This design was run with a modified .lib file in place of the original IHP SG13G2 PDK's. Gate delays, capacitances and power were changed (see the excerpt below), so these are not the results of the original IHP SG13G2. The PDK's .lef, .gds and wire RC files are unchanged.

[src/rtl/tft_rx.sv]
// Panel-side RGB/sync receiver: synchronizes the asynchronous video bus into clk,
// strobes active pixels with coordinates, measures geometry and tracks lock.
module tft_rx #(
  parameter int EXP_WIDTH   = 800,
  parameter int EXP_HEIGHT  = 480,
  parameter int LOCK_FRAMES = 2
) (
  input  logic        clk,
  input  logic        reset,
  input  logic        pxclk,
  input  logic        hsync,
  input  logic        vsync,
  input  logic        de,
  input  logic [7:0]  r,
  input  logic [7:0]  g,
  input  logic [7:0]  b,
  input  logic        err_clear,
  output logic        pix_valid,
  output logic [9:0]  pix_x,
  output logic [8:0]  pix_y,
  output logic [23:0] pix_rgb,
  output logic        frame_start,
  output logic        locked,
  output logic [11:0] meas_width,
  output logic [11:0] meas_height,
  output logic        err_width,
  output logic        err_height
);
  localparam logic [11:0] W  = 12'(EXP_WIDTH);
  localparam logic [11:0] H  = 12'(EXP_HEIGHT);
  localparam logic [7:0]  LF = 8'(LOCK_FRAMES);

  typedef enum logic [1:0] {SEARCH, TRACK, LOCK} state_t;

  state_t      state;
  logic [27:0] sync1, sync2;
  logic        px_q, hs_q, vs_q, de_q;
  logic [11:0] x, y;
  logic [7:0]  good_cnt;
  logic        wbad;

  logic        px_s, hs_s, vs_s, de_s;
  logic [23:0] rgb_s;
  assign {px_s, hs_s, vs_s, de_s, rgb_s} = sync2;

  // de is only honoured outside the vertical sync pulse
  logic sample, de_act, v_fall, d_fall, h_fall, frame_ok;
  logic [7:0] good_nxt;
  assign sample   = px_s & ~px_q;
  assign de_act   = de_s & vs_s;
  assign v_fall   = vs_q & ~vs_s;
  assign d_fall   = de_q & ~de_act;
  assign h_fall   = hs_q & ~hs_s;
  assign frame_ok = ~wbad & (y == H);
  assign good_nxt = good_cnt + 8'd1;

  always_ff @(posedge clk or posedge reset) begin
    if (reset) begin
      state       <= SEARCH;
      sync1       <= '0;
      sync2       <= '0;
      px_q        <= 1'b0;
      hs_q        <= 1'b0;
      vs_q        <= 1'b0;
      de_q        <= 1'b0;
      x           <= '0;
      y           <= '0;
      good_cnt    <= '0;
      wbad        <= 1'b0;
      pix_valid   <= 1'b0;
      pix_x       <= '0;
      pix_y       <= '0;
      pix_rgb     <= '0;
      frame_start <= 1'b0;
      locked      <= 1'b0;
      meas_width  <= '0;
      meas_height <= '0;
      err_width   <= 1'b0;
      err_height  <= 1'b0;
    end else begin
      sync1       <= {pxclk, hsync, vsync, de, r, g, b};
      sync2       <= sync1;
      px_q        <= px_s;
      pix_valid   <= 1'b0;
      frame_start <= 1'b0;
      // clear is written first so a same-cycle error set overrides it
      if (err_clear) begin
        err_width  <= 1'b0;
        err_height <= 1'b0;
      end
      if (sample) begin
        hs_q <= hs_s;
        vs_q <= vs_s;
        de_q <= de_act;
        if (v_fall) begin
          x    <= '0;
          y    <= '0;
          wbad <= 1'b0;
          if (state == SEARCH) begin
            // the frame in flight when we arrived is partial: no evaluation
            state <= TRACK;
          end else begin
            frame_start <= 1'b1;
            meas_height <= y;
            if (frame_ok) begin
              good_cnt <= (good_nxt >= LF) ? LF : good_nxt;
              if (good_nxt >= LF) begin
                state  <= LOCK;
                locked <= 1'b1;
              end
            end else begin
              if (y != H) err_height <= 1'b1;
              good_cnt <= '0;
              locked   <= 1'b0;
              state    <= TRACK;
            end
          end
        end else if (de_act) begin
          if (x != 12'hFFF) x <= x + 12'd1;
          if (state != SEARCH && x < W && y < H) begin
            pix_valid <= 1'b1;
            pix_x     <= x[9:0];
            pix_y     <= y[8:0];
            pix_rgb   <= rgb_s;
          end
        end else if (d_fall) begin
          x <= '0;
          if (state != SEARCH) begin
            meas_width <= x;
            if (x != W) begin
              err_width <= 1'b1;
              wbad      <= 1'b1;
            end
            if (y != 12'hFFF) y <= y + 12'd1;
          end
        end else if (h_fall) begin
          // line resync guard for a de that never rose this line
          x <= '0;
        end
      end
    end
  end
endmodule

[config.mk]
export PLATFORM = ihp-sg13g2
export DESIGN_NAME = tft_rx
export DESIGN_NICKNAME = d
export VERILOG_FILES = /design/src/rtl/tft_rx.sv
export SDC_FILE = /design/constraint.sdc
export NUM_CORES = 1
export LEC_CHECK = 0
export BUFFER_PORTS_ARGS = -buffer_cell sg13g2_buf_2
export CAP_MARGIN = 20
export CORE_MARGIN = 25
export CORE_UTILIZATION = 35
export CTS_CLUSTER_DIAMETER = 30
export DETAILED_ROUTE_END_ITERATION = 10
export LIB_FILES = /design/modified/sg13g2_stdcell_typ_1p20V_25C.lib
export SLEW_MARGIN = 20
export SYNTH_ARGS = -nofsm -noshare
export SYNTH_HDL_FRONTEND = slang
export SYNTH_SLANG_ARGS = --single-unit
export TNS_END_PERCENT = 10
[constraint.sdc]
create_clock -name clk -period 6.93 [get_ports clk]
set_input_delay 0.3465 -clock clk [delete_from_list [all_inputs] [get_ports clk]]
set_output_delay 0.3465 -clock clk [all_outputs]
set_load 0.005 [all_outputs]
[ihp-sg13g2_excerpts/config.mk]
# From ihp-sg13g2/config.mk (excerpt)
# A value set with ?= is a default, which the design's own settings replace.
export DONT_USE_CELLS += \
sg13g2_lgcp_1 \
sg13g2_sighold \
sg13g2_slgcp_1 \
sg13g2_dfrbp_2
export MIN_ROUTING_LAYER    ?= Metal2
export MAX_ROUTING_LAYER    ?= Metal5
[ihp-sg13g2_excerpts/tech.lef]
# From ihp-sg13g2/lef/sg13g2_tech.lef (excerpt)
LAYER Metal2
  TYPE ROUTING ;
  DIRECTION VERTICAL ;
  PITCH 0.48 ;
  WIDTH 0.20 ;
END Metal2
LAYER Metal3
  TYPE ROUTING ;
  DIRECTION HORIZONTAL ;
  PITCH 0.42 ;
  WIDTH 0.20 ;
END Metal3
LAYER Metal4
  TYPE ROUTING ;
  DIRECTION VERTICAL ;
  PITCH 0.48 ;
  WIDTH 0.20 ;
END Metal4
LAYER Metal5
  TYPE ROUTING ;
  DIRECTION HORIZONTAL ;
  PITCH 0.42 ;
  WIDTH 0.20 ;
END Metal5
# From ihp-sg13g2/lef/sg13g2_stdcell.lef (excerpt)
SITE CoreSite
  CLASS CORE ;
  SIZE 0.48 BY 3.78 ;
END CoreSite
[ihp-sg13g2_excerpts/setRC.tcl]
# From ihp-sg13g2/setRC.tcl (excerpt)
# Resistance in kohm and capacitance in pF, per um of wire. Final timing uses extracted values instead.
set_layer_rc -layer Metal2 -resistance 2.53519E-03 -capacitance 1.69121E-04
set_layer_rc -layer Metal3 -resistance 1.54329E-03 -capacitance 1.82832E-04
set_layer_rc -layer Metal4 -resistance 6.31424E-04 -capacitance 1.66454E-04
set_layer_rc -layer Metal5 -resistance 6.84051E-04 -capacitance 8.57431E-05
set_wire_rc -signal -resistance 2.07259E-03 -capacitance 1.73072E-04
set_wire_rc -clock -resistance 2.48603E-03 -capacitance 1.44812E-04
[ihp-sg13g2_excerpts/modified/cells.lib]
/* modified .lib: these are not the original PDK's values */
/* Excerpt of the modified library that the flow read. It holds, for a selection of cell families,
   the type with the most instances after synthesis of the first run. It also covers part of the
   worst setup path after layout of the first run. Some of that path's arcs have their delay table,
   with only the index points near the path's slews and loads. Where several tables fit an arc's
   edges, the slowest sets its delay; tables that set no delay on this path are left out. The other
   tables are samples, cut to their first index points. Other cells, attributes and tables are
   omitted. */
/* /design/modified/sg13g2_stdcell_typ_1p20V_25C.lib (modified) */
library (sg13g2_stdcell_typ_1p20V_25C) {
  delay_model : table_lookup;
  capacitive_load_unit (1,pf);
  leakage_power_unit : "1pW";
  time_unit : "1ns";
  voltage_unit : "1V";
  nom_voltage : 1.2;
  power_lut_template (POWER_7x7ds1) {
    variable_1 : input_transition_time;
    variable_2 : total_output_net_capacitance;
  }
  lu_table_template (TIMING_DELAY_7x7ds1) {
    variable_1 : input_net_transition;
    variable_2 : total_output_net_capacitance;
  }
  power_lut_template (passive_POWER_7x1ds1) {
    variable_1 : input_transition_time;
  }
  cell (sg13g2_a21oi_1) {
    area : 9.072;
    cell_leakage_power : 104.174;
    pin (Y) {
      direction : "output";
      function : "!((A1*A2)+B1)";
      timing () {
        related_pin : "A1";
        timing_sense : negative_unate;
        timing_type : combinational;
        cell_rise (TIMING_DELAY_7x7ds1) {
          index_1 ("0.0186, 0.0966, 0.174");
          index_2 ("0.001, 0.0234, 0.039");
          values ( \
            "0.0426883, 0.16262, 0.24455", \
            "0.0661095, 0.192157, 0.274473", \
            "0.0789303, 0.216991, 0.300355" \
          );
        }
      }
    }
    pin (A1) {
      direction : "input";
      capacitance : 0.00301392;
    }
    pin (A2) {
      direction : "input";
      capacitance : 0.00304949;
    }
    pin (B1) {
      direction : "input";
      capacitance : 0.00287829;
    }
  }
  cell (sg13g2_and4_1) {
    area : 14.5152;
    cell_leakage_power : 180.772;
    pin (X) {
      direction : "output";
      function : "(A*B*C*D)";
      timing () {
        related_pin : "D";
        timing_sense : positive_unate;
        timing_type : combinational;
        cell_fall (TIMING_DELAY_7x7ds1) {
          index_1 ("0.0186, 0.0966");
          index_2 ("0.001, 0.0234, 0.039");
          values ( \
            "0.0709821, 0.127154, 0.160642", \
            "0.108502, 0.165136, 0.198644" \
          );
        }
      }
    }
    pin (A) {
      direction : "input";
      capacitance : 0.00270154;
    }
    pin (B) {
      direction : "input";
      capacitance : 0.0028452;
    }
    pin (C) {
      direction : "input";
      capacitance : 0.00283996;
    }
    pin (D) {
      direction : "input";
      capacitance : 0.00284903;
    }
  }
  cell (sg13g2_buf_1) {
    area : 7.2576;
    cell_leakage_power : 95.9758;
    pin (X) {
      direction : "output";
      function : "A";
      timing () {
        related_pin : "A";
        timing_sense : positive_unate;
        timing_type : combinational;
        cell_fall (TIMING_DELAY_7x7ds1) {
          index_1 ("0.0186, 0.0966, 0.174, 0.3294, 0.6408, 1.263");
          index_2 ("0.0234, 0.039, 0.0648");
          values ( \
            "0.135943, 0.179895, 0.252212", \
            "0.179091, 0.223127, 0.295502", \
            "0.205965, 0.250138, 0.322705", \
            "0.245182, 0.289236, 0.361883", \
            "0.298963, 0.34306, 0.415535", \
            "0.369063, 0.414763, 0.487714" \
          );
        }
      }
    }
    pin (A) {
      direction : "input";
      capacitance : 0.00210495;
    }
  }
  cell (sg13g2_dfrbpq_1) {
    area : 48.9888;
    cell_leakage_power : 668.776;
    pin (Q) {
      direction : "output";
      function : "IQ";
      timing () {
        related_pin : "CLK";
        timing_sense : non_unate;
        timing_type : rising_edge;
        cell_fall (TIMING_DELAY_7x7ds1) {
          index_1 ("0.0186, 0.0966");
          index_2 ("0.001, 0.0234, 0.039");
          values ( \
            "0.129599, 0.175659, 0.204734", \
            "0.161191, 0.207357, 0.236547" \
          );
        }
      }
    }
    pin (CLK) {
      direction : "input";
      capacitance : 0.00276968;
      internal_power () {
        rise_power (passive_POWER_7x1ds1) {
          index_1 ("0.0186, 0.0966, 0.174");
          values ( \
            "0.00983165, 0.00948784, 0.00951134" \
          );
        }
      }
    }
    pin (D) {
      direction : "input";
      capacitance : 0.00141962;
    }
    pin (RESET_B) {
      direction : "input";
      capacitance : 0.00508666;
    }
    ff (IQ,IQN) {
      clear : "RESET_B'";
      clocked_on : "CLK";
      next_state : "D";
    }
  }
  cell (sg13g2_inv_1) {
    area : 5.4432;
    cell_leakage_power : 82.5342;
    pin (Y) {
      direction : "output";
      function : "!(A)";
      timing () {
        related_pin : "A";
        timing_sense : negative_unate;
        timing_type : combinational;
        cell_rise (TIMING_DELAY_7x7ds1) {
          index_1 ("0.0186, 0.0966");
          index_2 ("0.001, 0.0234, 0.039");
          values ( \
            "0.0285849, 0.118007, 0.17811", \
            "0.0553684, 0.177057, 0.239555" \
          );
        }
      }
    }
    pin (A) {
      direction : "input";
      capacitance : 0.00286745;
    }
  }
  cell (sg13g2_mux2_1) {
    area : 18.144;
    cell_leakage_power : 327.631;
    pin (X) {
      direction : "output";
      function : "(!S*A0)+(S*A1)";
      timing () {
        related_pin : "S";
        timing_sense : negative_unate;
        timing_type : combinational;
        when : "(A0 * !A1)";
        cell_rise (TIMING_DELAY_7x7ds1) {
          index_1 ("0.0966, 0.174, 0.3294");
          index_2 ("0.001, 0.0234");
          values ( \
            "0.133977, 0.196388", \
            "0.152616, 0.215004", \
            "0.179071, 0.241517" \
          );
        }
      }
      internal_power () {
        related_pin : "S";
        rise_power (POWER_7x7ds1) {
          index_1 ("0.0186, 0.0966, 0.174");
          index_2 ("0.001, 0.0234, 0.039");
          values ( \
            "0.0084414, 0.00879535, 0.00882093", \
            "0.00835645, 0.00869246, 0.00874677", \
            "0.00832743, 0.0085976, 0.00865489" \
          );
        }
      }
    }
    pin (A0) {
      direction : "input";
      capacitance : 0.00330885;
    }
    pin (A1) {
      direction : "input";
      capacitance : 0.00343269;
    }
    pin (S) {
      direction : "input";
      capacitance : 0.00600987;
    }
  }
  cell (sg13g2_nand2_1) {
    area : 7.2576;
    cell_leakage_power : 83.683;
    pin (Y) {
      direction : "output";
      function : "!(A*B)";
    }
    pin (A) {
      direction : "input";
      capacitance : 0.00294365;
    }
    pin (B) {
      direction : "input";
      capacitance : 0.00303768;
    }
  }
  cell (sg13g2_nand4_1) {
    area : 10.8864;
    pin (Y) {
      direction : "output";
      function : "!(A*B*C*D)";
      timing () {
        related_pin : "D";
        timing_sense : negative_unate;
        timing_type : combinational;
        cell_fall (TIMING_DELAY_7x7ds1) {
          index_1 ("0.0966, 0.174");
          index_2 ("0.0234, 0.039");
          values ( \
            "0.403079, 0.573924", \
            "0.435676, 0.607269" \
          );
        }
      }
    }
    pin (A) {
      direction : "input";
      capacitance : 0.00292845;
    }
    pin (B) {
      direction : "input";
      capacitance : 0.00307055;
    }
    pin (C) {
      direction : "input";
      capacitance : 0.00308965;
    }
    pin (D) {
      direction : "input";
      capacitance : 0.00305933;
    }
  }
  cell (sg13g2_nor2_1) {
    area : 7.2576;
    cell_leakage_power : 70.485;
    pin (Y) {
      direction : "output";
      function : "!(A+B)";
    }
    pin (A) {
      direction : "input";
      capacitance : 0.00294946;
    }
    pin (B) {
      direction : "input";
      capacitance : 0.00283149;
    }
  }
  cell (sg13g2_nor4_1) {
    area : 10.8864;
    pin (Y) {
      direction : "output";
      function : "!(A+B+C+D)";
      timing () {
        related_pin : "D";
        timing_sense : negative_unate;
        timing_type : combinational;
        cell_rise (TIMING_DELAY_7x7ds1) {
          index_1 ("0.0966, 0.174, 0.3294");
          index_2 ("0.001, 0.0234");
          values ( \
            "0.105314, 0.402776", \
            "0.126211, 0.432588", \
            "0.156452, 0.496027" \
          );
        }
      }
    }
    pin (A) {
      direction : "input";
      capacitance : 0.00289715;
    }
    pin (B) {
      direction : "input";
      capacitance : 0.00291291;
    }
    pin (C) {
      direction : "input";
      capacitance : 0.00288316;
    }
    pin (D) {
      direction : "input";
      capacitance : 0.00274761;
    }
  }
  cell (sg13g2_o21ai_1) {
    area : 9.072;
    cell_leakage_power : 206.423;
    pin (Y) {
      direction : "output";
      function : "!((A1+A2)*B1)";
      timing () {
        related_pin : "A1";
        timing_sense : negative_unate;
        timing_type : combinational;
        cell_rise (TIMING_DELAY_7x7ds1) {
          index_1 ("0.0186, 0.0966");
          index_2 ("0.001, 0.0234, 0.039");
          values ( \
            "0.0701836, 0.234808, 0.347533", \
            "0.100116, 0.268834, 0.381856" \
          );
        }
      }
      internal_power () {
        related_pin : "B1";
        rise_power (POWER_7x7ds1) {
          index_1 ("0.0186, 0.0966, 0.174");
          index_2 ("0.001, 0.0234, 0.039");
          values ( \
            "0.00203685, 0.00265452, 0.00264535", \
            "0.00185239, 0.00237064, 0.00241751", \
            "0.00203072, 0.00219666, 0.00236066" \
          );
        }
      }
    }
    pin (A1) {
      direction : "input";
      capacitance : 0.00276467;
    }
    pin (A2) {
      direction : "input";
      capacitance : 0.00273929;
    }
    pin (B1) {
      direction : "input";
      capacitance : 0.0026319;
    }
  }
  cell (sg13g2_or2_1) {
    area : 9.072;
    cell_leakage_power : 199.917;
    pin (X) {
      direction : "output";
      function : "(A+B)";
      timing () {
        related_pin : "A";
        timing_sense : positive_unate;
        timing_type : combinational;
        cell_rise (TIMING_DELAY_7x7ds1) {
          index_1 ("0.0186, 0.0966");
          index_2 ("0.001, 0.0234");
          values ( \
            "0.055803, 0.121118", \
            "0.0925951, 0.158428" \
          );
        }
      }
    }
    pin (A) {
      direction : "input";
      capacitance : 0.00195031;
    }
    pin (B) {
      direction : "input";
      capacitance : 0.00181472;
    }
  }
  cell (sg13g2_xor2_1) {
    area : 14.5152;
    cell_leakage_power : 184.817;
    pin (X) {
      direction : "output";
      function : "(A^B)";
      timing () {
        related_pin : "A";
        timing_sense : non_unate;
        timing_type : combinational;
        cell_rise (TIMING_DELAY_7x7ds1) {
          index_1 ("0.0186, 0.0966");
          index_2 ("0.001, 0.0234, 0.039");
          values ( \
            "0.0845657, 0.27456, 0.404688", \
            "0.125769, 0.322224, 0.452775" \
          );
        }
      }
    }
    pin (A) {
      direction : "input";
      capacitance : 0.00660706;
    }
    pin (B) {
      direction : "input";
      capacitance : 0.00590595;
    }
  }
}
The following results are with the modified .lib, not the original.
Word-level counts from Yosys, hierarchy flattened
Cells that the tools add are included.
{ "word_totals": {"register_bits": 167, "latch_bits": 0, "mem_bits_rw": 0, "rom_bits": 0, "in_bits": 31, "out_inout_bits": 72, "elab_cells": 108, "n_memories": 0} }
{ "op_classes": {"n_addsub": 3, "multipliers": 0, "n_div": 0, "order_cmp": 3, "n_eq_ne": 9, "n_shift": 0, "muxes": 42, "bitwise": 13, "reduce_logical": 17} }
{ "op_table": {"columns": ["cell", "n"], "rows": [
  ["12-bit 2-to-1 mux", 10],
  ["1-bit 2-to-1 mux", 27],
  ["12-bit by 1-bit adder with 12-bit output, second input constant", 2],
  ["12-bit != test, second input constant", 2],
  ["8-bit 2-to-1 mux", 2],
  ["5-bit AND reduction", 3],
  ["12-bit by 9-bit equality test with 1-bit output, second input constant", 1],
  ["12-bit by 10-bit less-than comparator with 1-bit output, second input constant", 1],
  ["12-bit by 9-bit less-than comparator with 1-bit output, second input constant", 1],
  ["12-bit by 10-bit != test with 1-bit output, second input constant", 1],
  ["12-bit by 9-bit != test with 1-bit output, second input constant", 1],
  ["2-bit nonzero test", 5],
  ["3-bit AND reduction", 3],
  ["8-bit by 1-bit adder with 8-bit output, second input constant", 1],
  ["8-bit by 2-bit greater-or-equal comparator with 1-bit output, second input constant", 1],
  ["4-bit AND reduction", 2],
  ["1-bit NOT", 7],
  ["1-bit bitwise AND", 6],
  ["2-bit 2-to-1 mux", 3],
  ["3-bit by 1-bit != test with 1-bit output, second input constant", 2],
  ["2-bit by 1-bit != test with 1-bit output, second input constant", 2],
  ["4-bit nonzero test", 1],
  ["1-bit logical AND", 2],
  ["2-bit zero test", 1]
]} }

Depth between registers and ports, before layout
Gate-level depths: netlist of the first run.
{ "logic_depth": {"word_depth": 7, "ltp_mapped": 8, "ltp_nobuf": 6} }

Worst setup path before layout of the first run
Ideal clock, no wire load.
{ "synth_timing": {"path_kind": "reg2reg", "startpoint": "reg y[7]", "endpoint": "reg pix_rgb[0]", "setup_time_ns": 0.098, "t_arrival_ns": 1.183, "required_ns": 6.832, "slack_ns": 5.649, "stages_incl_launch_ff": 9, "path_buffers": 4, "synth_period_minus_slack_ns": 1.281, "path_cell_list": "dfrbpq_1 > and4_1 > buf_1 > nor4_1 > nand4_1 > buf_4 > buf_16 > buf_16 > mux2_1"} }
{ "synth_between": {"elab_chain_cells": 3} }
{ "synth_rtl": {"columns": ["item", "line", "source"], "rows": [
  ["from (decl)", "38", "logic [11:0] x, y;"],
  ["from (signal assigned)", "134", "if (y != 12'hFFF) y <= y + 12'd1;"],
  ["12-bit by 9-bit less-than comparator with 1-bit output", "120", "if (state != SEARCH && x < W && y < H) begin"],
  ["1-bit logical AND", "120", null],
  ["4-bit AND reduction (no line)", null, null],
  ["to (signal assigned)", "124", "pix_rgb <= rgb_s;"],
  ["to (decl)", "21", "output logic [23:0] pix_rgb,"]
]} }
Every way passes these cells.
A chain may end at the register's enable or synchronous reset.

Worst setup path after layout of the first run
{ "layout_timing": {"startpoint": "reg y[8]", "endpoint": "reg pix_rgb[13]"} }
Same word-level chain as after synthesis.

The excerpt's cells in the synthesized netlist of the first run
{ "synth_cell_usage": {"columns": ["cell", "n", "total_area_um2"], "rows": [
  ["dfrbpq_1", 161, 7887.2],
  ["mux2_1", 60, 1088.6],
  ["o21ai_1", 39, 353.8],
  ["nand2_1", 22, 159.7],
  ["a21oi_1", 14, 127.0],
  ["nor2_1", 13, 94.3],
  ["inv_1", 13, 70.8],
  ["and4_1", 9, 130.6],
  ["nand4_1", 9, 98.0],
  ["buf_1", 8, 58.1],
  ["nor4_1", 5, 54.4],
  ["xor2_1", 2, 29.0],
  ["or2_1", 2, 18.1],
  ["other types (18)", 72, 832.7],
  ["all cells", 429, 11002.4]
]} }

Worst setup path after layout of the first run, arc by arc
With extracted wires. A load is pins plus wire; the timer also models wire resistance, so a delay can differ from the table's value at that load.
{ "layout_path_start": {"path_kind": "reg2reg", "launch_clk_at_ns": 0.4644} }
{ "layout_arcs": {"columns": ["cell", "arc", "edge_in_out", "wire_delay_in_ns", "in_slew_ns", "output_load_pF", "arc_delay_ns", "out_arrival_ns"], "rows": [
  ["dfrbpq_1", "CLK->Q", "rise->fall", 0.0000, 0.0313, 0.0276, 0.1884, 0.6528],
  ["and4_1", "D->X", "fall->fall", 0.0002, 0.0757, 0.0320, 0.1733, 0.8263],
  ["nor4_1", "D->Y", "fall->rise", 0.0004, 0.1011, 0.0050, 0.1600, 0.9867],
  ["nand4_1", "D->Y", "rise->fall", 0.0000, 0.1642, 0.0274, 0.4754, 1.4622],
  ["buf_1", "A->X", "fall->fall", 0.0001, 0.4572, 0.0400, 0.3136, 1.7759],
  ["buf_1", "A->X", "fall->fall", 0.0005, 0.1666, 0.0474, 0.2703, 2.0467],
  ["buf_1", "A->X", "fall->fall", 0.0013, 0.1915, 0.0604, 0.3139, 2.3619],
  ["mux2_1", "S->X", "fall->rise", 0.0004, 0.2412, 0.0054, 0.1764, 2.5386]
]} }
{ "layout_path_end": {"t_arrival_ns": 2.5387, "required_ns": 7.2975, "slack_ns": 4.7588} }

The following results are with the modified .lib, not the original.
==> summary.md, run 1 <==
| Metric | Value |
|---|---|
| Outcome | complete, but fails checks |
| Violations in the final reports | max-fanout violations |
| Final Max Slew Viols | 0 |
| Vias in the first global route | 4,211 |
| Final Hold Fails | 0 |
| Reported max-cap violation count | 0 |
| Die H | approximately 230 µm |
| Syn-to-layout area delta | 26.80% |
| Antenna-violating nets left | 0 |
| Top post-synthesis cells by area | sg13g2_dfrbpq_1 (72%), sg13g2_mux2_1 (9.9%), sg13g2_o21ai_1 (3.2%) |
| Pin count of the biggest net entering global routing | 17 |
| Total gr overflow | 0 |
| Highest clock rate | between 400 and 500 MHz |
| Die X-Extent | around 230 µm |
| Cell at the slowest stage of the critical path | sg13g2_nand4_1 |
| Total number of yosys warnings | 1 |
| Launch point of the worst hold path | err_clear |
| Total of cells resized after clock tree synthesis | 0 |
| Final wirelength | slightly below 20 mm |
| Dominant cell type by area after synthesis | sg13g2_dfrbpq_1 |
| Starting density of the core | a little over a third |
| Number of endpoints failing setup at the final stage | 0 |
| Global routing usage summed across all routing layers | under 10% |
| Most frequent cells after synthesis | sg13g2_dfrbpq_1 (161), sg13g2_mux2_1 (60), sg13g2_o21ai_1 (39) |
| Slew Limit Headroom | approximately four fifths |
| DR vias/cell | approximately 6.2 |
| Startpoint of the worst setup timing path | y[8]$_DFFE_PP0P_ |
| Shortest period the worst path allows | ~2.2 ns |
| Number of max-fanout violations in the final report | 1 |
| Setup crit start kind | flip-flop |
| Number of buffers inserted by post-CTS setup repair | 0 |
| Num CTS Buffers | 49 |
| Arrival @ worst endpoint | 2.54 ns |
| Clk pin slew, worst setup/hold paths | roughly 0.03 ns |
| Setup clock skew after layout | roughly 0.008 ns |
| Wire length of the first global-routing pass | between 20 and 30 mm |
| Post-Syn Instances | around 430 |
| Critical Path Max Stage Delay | ~0.48 ns |
| Category of cells accounting for the largest share of critical-path delay | buffers and inverters |
| Maximum buffer depth of the clock tree | 3 |
| Critical path type | reg -> reg |
| Most frequently used cell type in the post-synthesis netlist | sg13g2_dfrbpq_1 |
| Fraction of the yosys area taken by sequential cells | just over 70% |
| Series of cell instances along the critical path | and4_1, nor4_1, nand4_1, buf_1, buf_1, buf_1, mux2_1 |
| Clock Sinks | 161 |
| Primary flip-flop cell chosen by synthesis mapping | sg13g2_dfrbpq_1 |
| Sum of internal, switching and leakage power | between 2 and 3 mW |
| Filler-free cell count of the finished design | 634 |
| Fraction of final layout cells sized beyond drive strength 1 | 24.45% |
| Synthesized area | ~0.011 mm² |
| Worst hold-check path type | in -> reg |
| Critical path fanouts, max | 8 |
| DRC Markers | 0 |
| DRT iter0 DRCs | ~170 |
| Area fraction of the dominant cell type after synthesis | a little under three quarters |
| Number of hold buffers added after CTS | 28 |
| Final RePlAce weighted congestion | about 0.55 |
| IO buf count | about 100 |
| Boundary Pins | around 100 |
| Max IR drop VDD | between 2 and 2.5 mV |
| FP Rows | 46 |
| Synth Register Bits | about 160 |
| CP dominant cell by count | sg13g2_buf_1 |
| Combined buffer and inverter count along the critical path | 3 |
| Tightest Pin Transition | about 0.46 ns |
| Floorplan Core Area | 0.03071 mm² |
| Wire length per cell | around 31 µm |
| Root buffer cell | sg13g2_buf_8 |
| Total Die Area | ~0.052 mm² |
| Clock tree from TritonCTS | built |
| Leak Pwr | approximately 1200 nW |
| Post-route clock period utilization | a little under a third |
| Mean instance size in the synthesized netlist | ~26 µm² |
| Required time worst endpoint | ~7.3 ns |
| Nets | about 670 |
| Power density of the placed cells | 180.4 mW/mm² |
| Setup total negative slack | 0 ns |
| Total via count after detailed routing | 3,916 |
| Kind of capture point of the worst setup path | flip-flop |
| First-pass iteration count of the detailed router | 4 |
| Clock H-tree levels | 5 |
| DP Cell Count | roughly 560 |
| Nets in the synthesized netlist | between 400 and 500 |
| ANT cells | 0 |
| HPWL after detailed placement | between 10 and 15 mm |
| RSZ-0062 raised after global routing | no |
| Clock latency reported for the late side of the worst-skew pair | approximately 0.47 ns |
| R2R Path Start | y[8]$_DFFE_PP0P_ |
| Initial antenna violation count | 0 |
| Tapcells inserted | 0 |
| Distinct cell type count after synthesis | 31 |
==> routing by layer <==
| metal | wire length [µm] | GRT usage, % | share of wire [%] |
|---|---|---|---|
| Metal2 | 10290 | 12.48 | 52 |
| Metal3 | 9190 | 8.560 | 46 |
| Metal4 | 296 | 0.06797 | 1.5 |
| Metal5 | 0 | 0 | 0 |
==> cell families after synthesis <==
family	Yosys count	synth area share [%]
flip-flops	161	71.69
buffers and inverters	35	3.232
multiplexers	60	9.895
XOR/XNOR	2	0.2639
AND/OR/NAND/NOR	107	9.317
AO/OA/AOI/OAI	64	5.606
==> registers in the layout (all words and copies together) (netlist names), 2 cells and up <==
name and cells:
pix_y 9, meas_height 12, sync2 28, good_cnt 2, x 12, pix_rgb 24, sync1 28, pix_x 10
y 12, state 2, meas_width 12
==> final timing paths <==
| kind | endpoint | slack [ns] | cells after the start |
|---|---|---|---|
| worst max-delay path | pix_rgb[13]$_DFFE_PP0P_ | 4.76 | 7 |
| worst min register to register | sync2[18]$_DFF_PP0_ | 0.16 | 0 |
| min in group asynchronous | y[1]$_DFFE_PP0P_ | 0.44 | 3 |
| worst min-delay path | err_width$_DFF_PP0_ | 0.04 | 2 |
| max in group asynchronous | pix_rgb[23]$_DFFE_PP0P_ | 4.94 | 8 |
| worst max register to register | pix_rgb[13]$_DFFE_PP0P_ | 4.76 | 7 |
==> cells in the final DEF (no fill, tap or decap), types with 13 or more instances in the layout <==
| cell type | instances |
|---|---|
| sg13g2_a21oi_1 | 14 |
| sg13g2_buf_1 | 47 |
| sg13g2_buf_16 | 16 |
| sg13g2_buf_2 | 102 |
| sg13g2_buf_8 | 33 |
| sg13g2_dfrbpq_1 | 161 |
| sg13g2_dlygate4sd3_1 | 28 |
| sg13g2_inv_1 | 14 |
| sg13g2_mux2_1 | 60 |
| sg13g2_nand2_1 | 22 |
| sg13g2_nor2_1 | 13 |
| sg13g2_o21ai_1 | 39 |
==> metrics by stage <==
step | setup slack, ns | hold slack (ns) | utilization [%] | area (µm²)
after floorplan | 2.717 | 0.1535 | - | 11000
after global placement | 4.551 | 0.1542 | 39.02 | 11980
after detailed placement | 4.424 | 0.1541 | 39.02 | 11980
after CTS | 4.729 | 0.01506 | 45.42 | 13950
after global routing | 4.555 | 0.008135 | 45.42 | 13950
final | 4.759 | 0.03636 | 45.42 | 13950
==> report_power, final <==
part	internal, mW	switching [mW]	total, mW
sequential	1.20	0.0287	1.23
combinational	0.0896	0.0605	0.150
clock	0.850	0.284	1.14
total	2.14	0.374	2.52
==> worst reg2reg max path, stage delays in order, from the launching register on <==
cell and delay [ns]:
sg13g2_dfrbpq_1 0.19, sg13g2_and4_1 0.17, sg13g2_nor4_1 0.16, sg13g2_nand4_1 0.48, sg13g2_buf_1 0.31, sg13g2_buf_1 0.27
sg13g2_buf_1 0.32, sg13g2_mux2_1 0.18
==> cell type report <==
class | instances | area, µm²
Timing Repair Buffer | 177 | 1724
Inverter | 13 | 70.76
Sequential cell | 161 | 7887
Clock buffer | 49 | 1504
Fill cell | 1718 | 16760
Clock inverter | 1 | 5.443
Multi-Input combinational cell | 233 | 2760
Power figures use the tool's default switching activity.
==> run 2, diff against run 1 <==
- clock period: 6.93 -> 1.9 ns (I/O delays scaled with it)
The following results are with the modified .lib, not the original.
==> summary.md, run 2 (synthesis results as in run 1) <==
| Metric | Value |
|---|---|
| Root buffer cell | sg13g2_buf_8 (unchanged) |
| Maximum buffer depth of the clock tree | 3 (unchanged) |
| Die X-Extent | 227.3 µm (unchanged) |
| Global routing usage summed across all routing layers | 5.240% (was 5.177%) |
| Antenna-violating nets left | 0 (unchanged) |
| Clk pin slew, worst setup/hold paths | 0.03 ns (about the same) |
| Reported max-cap violation count | 0 (unchanged) |
| Number of buffers inserted by post-CTS setup repair | 0 (unchanged) |
| Register-to-register setup slack | 0.29 ns (was 4.76 ns) |
| Critical path type | reg -> reg (unchanged) |
| Cell at the slowest stage of the critical path | sg13g2_nand4_1 (unchanged) |
| Number of max-fanout violations in the final report | 1 (unchanged) |
| Slack of the critical path | 0.2946 ns (was 4.759 ns) |
| Outcome | complete, but fails checks (unchanged) |
| Pin count of the biggest net entering global routing | 17 (unchanged) |
| Most frequent standard cell in the layout excluding fill and tap cells | sg13g2_dfrbpq_1 (unchanged) |
| Total length of routed Metal3 wires | 9.285 mm (was 9.190 mm) |
| Metal2 Wirelength | 10.33 mm (was 10.29 mm) |
| Wire length per cell | 31.26 µm (was 31.20 µm) |
| Final wirelength | 20.07 mm (was 19.78 mm) |
| Power density of the placed cells | 655.1 mW/mm² (was 180.4 mW/mm²) |
| DR vias/cell | 6.067 (was 6.177) |
| Tightest Pin Transition | 0.3645 ns (was 0.4572 ns) |
| Setup crit start kind | flip-flop (unchanged) |
| Initial antenna violation count | 0 (unchanged) |
| HPWL after detailed placement | 15.00 mm (was 14.88 mm) |
| Metal2 track demand over resource | 12.47% (was 12.48%) |
| Commonest cells after routing, fill and taps aside | sg13g2_dfrbpq_1 (161), sg13g2_buf_2 (107), sg13g2_mux2_1 (60) (was sg13g2_dfrbpq_1 (161), sg13g2_buf_2 (102), sg13g2_mux2_1 (60)) |
| Global routing Metal3 resource utilization | 8.739% (was 8.560%) |
| Highest clock rate | 622.9 MHz (was 460.6 MHz) |
| ANT cells | 0 (unchanged) |
| Clock H-tree levels | 5 (unchanged) |
| Num CTS Buffers | 49 (unchanged) |
| Boundary Pins | 103 (unchanged) |
| Tapcells inserted | 0 (unchanged) |
| Nets | 674 (was 666) |
| Metal4 track utilization from global routing | 0.1359% (was 0.06797%) |
| DRT iter0 DRCs | 152 (was 168) |
| First-pass iteration count of the detailed router | 4 (unchanged) |
| Die H | 227.3 µm (unchanged) |
| Largest regs | sync1 (28), sync2 (28), pix_rgb (24) (unchanged) |
| Kind of capture point of the worst setup path | flip-flop (unchanged) |
| Max IR drop VDD | 5.952 mV (was 2.217 mV) |
| Wire length of the first global-routing pass | 30.43 mm (was 29.97 mm) |
| Total gr overflow | 0 (unchanged) |
| Vias in the first global route | 4,163 (was 4,211) |
| Clock Sinks | 161 (unchanged) |
| Category of cells accounting for the largest share of critical-path delay | simple AND/OR/NAND/NOR gates (was buffers and inverters) |
| Final Hold Fails | 0 (unchanged) |
| Number of endpoints failing setup at the final stage | 0 (unchanged) |
| Critical Path Max Stage Delay | 0.36 ns (was 0.48 ns) |
| Required time worst endpoint | 2.27 ns (was 7.30 ns) |
| Series of cell instances along the critical path | and4_1, nor4_1, nand4_1, buf_2, buf_2, mux2_1 (was and4_1, nor4_1, nand4_1, buf_1, buf_1, buf_1, mux2_1) |
| Final RePlAce weighted congestion | 0.5450 (was 0.5477) |
| Util after Layout | 45.78% (was 45.42%) |
| Syn-to-layout area delta | 27.80% (was 26.80%) |
| Clock latency reported for the late side of the worst-skew pair | 0.47 ns (about the same) |
| Total Die Area | 0.05167 mm² (unchanged) |
| Arrival @ worst endpoint | 1.97 ns (was 2.54 ns) |
| Floorplan Core Area | 0.03071 mm² (unchanged) |
| Final Max Slew Viols | 0 (unchanged) |
| Setup total negative slack | 0 ns (unchanged) |
| IO buf count | 102 (unchanged) |
| Combined buffer and inverter count along the critical path | 2 (was 3) |
| Shortest period the worst path allows | 1.605 ns (was 2.171 ns) |
| DRC Markers | 0 (unchanged) |
| Setup clock skew after layout | 0.005841 ns (was 0.007985 ns) |
| Starting density of the core | 35.82% (unchanged) |
| Post-place setup slack | 0.3010 ns (was 4.424 ns) |
| CP dominant cell by count | sg13g2_buf_2 (was sg13g2_buf_1) |
| Global routing's busiest layer | Metal2 (unchanged) |
| Total via count after detailed routing | 3,895 (was 3,916) |
| Violations in the final reports | max-fanout violations (unchanged) |
| Critical path fanouts, max | 8 (unchanged) |
| Slew Limit Headroom | 85.46% (was 81.77%) |
| Clock tree from TritonCTS | built (unchanged) |
| FP Rows | 46 (unchanged) |
| Metal4 routed WL | 455 µm (was 296 µm) |
| Leak Pwr | 1184 nW (about the same) |
| Post-route clock period utilization | 84.49% (was 31.33%) |
| RSZ-0062 raised after global routing | no (unchanged) |
| Worst hold-check path type | in -> async (was in -> reg) |
| Fraction of final layout cells sized beyond drive strength 1 | 25.70% (was 24.45%) |
==> run 2: per-stage QoR <==
| stage | hold slack [ns] | instances | instance area (µm²) | total power [mW] |
|---|---|---|---|---|
| 3_3_place_gp | 0.1536 | 563 | 12080 | 5.034 |
| 2_1_floorplan | 0.1221 | 429 | 11010 | 4.742 |
| 3_5_place_dp | 0.1541 | 563 | 12080 | 5.056 |
| 6_report | 0.04769 | 642 | 14060 | 9.211 |
| 5_1_grt | 0.03371 | 642 | 14060 | 9.487 |
| 4_1_cts | 0.03421 | 642 | 14060 | 9.272 |
==> run 2: path summary, 6_finish.rpt <==
| check | start | end | cells after the start |
|---|---|---|---|
| worst max register to register | y[8]$_DFFE_PP0P_ | pix_x[1]$_DFFE_PP0P_ | 6 |
| min in group clk | sync1[9]$_DFF_PP0_ | sync2[9]$_DFF_PP0_ | 0 |
| worst max-delay path | y[8]$_DFFE_PP0P_ | pix_x[1]$_DFFE_PP0P_ | 6 |
| max in group asynchronous | reset | sync1[6]$_DFF_PP0_ | 5 |
| worst min-delay path | reset | meas_height[8]$_DFFE_PP0P_ | 3 |
| worst min register to register | sync1[9]$_DFF_PP0_ | sync2[9]$_DFF_PP0_ | 0 |
==> run 2: what timing repair did <==
action,in CTS,in global routing
hold buffers,29,0
endpoints found under the hold margin,30,0
resized for setup,0,0
==> run 2: layout make-up <==
cell class	count	area [µm²]
multi-input cells	233	2760
inverters	13	76.20
flip-flops and latches	161	7887
fillers	1688	16650
clock inverters	1	5.443
clock buffers	49	1504
repair buffers	185	1829
==> run 2: where the power goes <==
part	internal [mW]	switching (mW)	total, mW
clock network	3.10	1.06	4.16
logic	0.335	0.226	0.561
registers	4.39	0.104	4.49
==> run 2: metal layers <==
metal   share of wire (%)  up-vias
Metal5                  0        -
Metal3                 46       58
Metal1                  -     2066
Metal2                 51     1771
Metal4                2.3        0
==> run 2: worst register-to-register path: cells and delay by family (launching register included) <==
kind	cells	stage delay [ns]
and+or+nand+nor	3	0.68
muxes	1	0.15
buffers and inverters	2	0.50
DFF	1	0.19
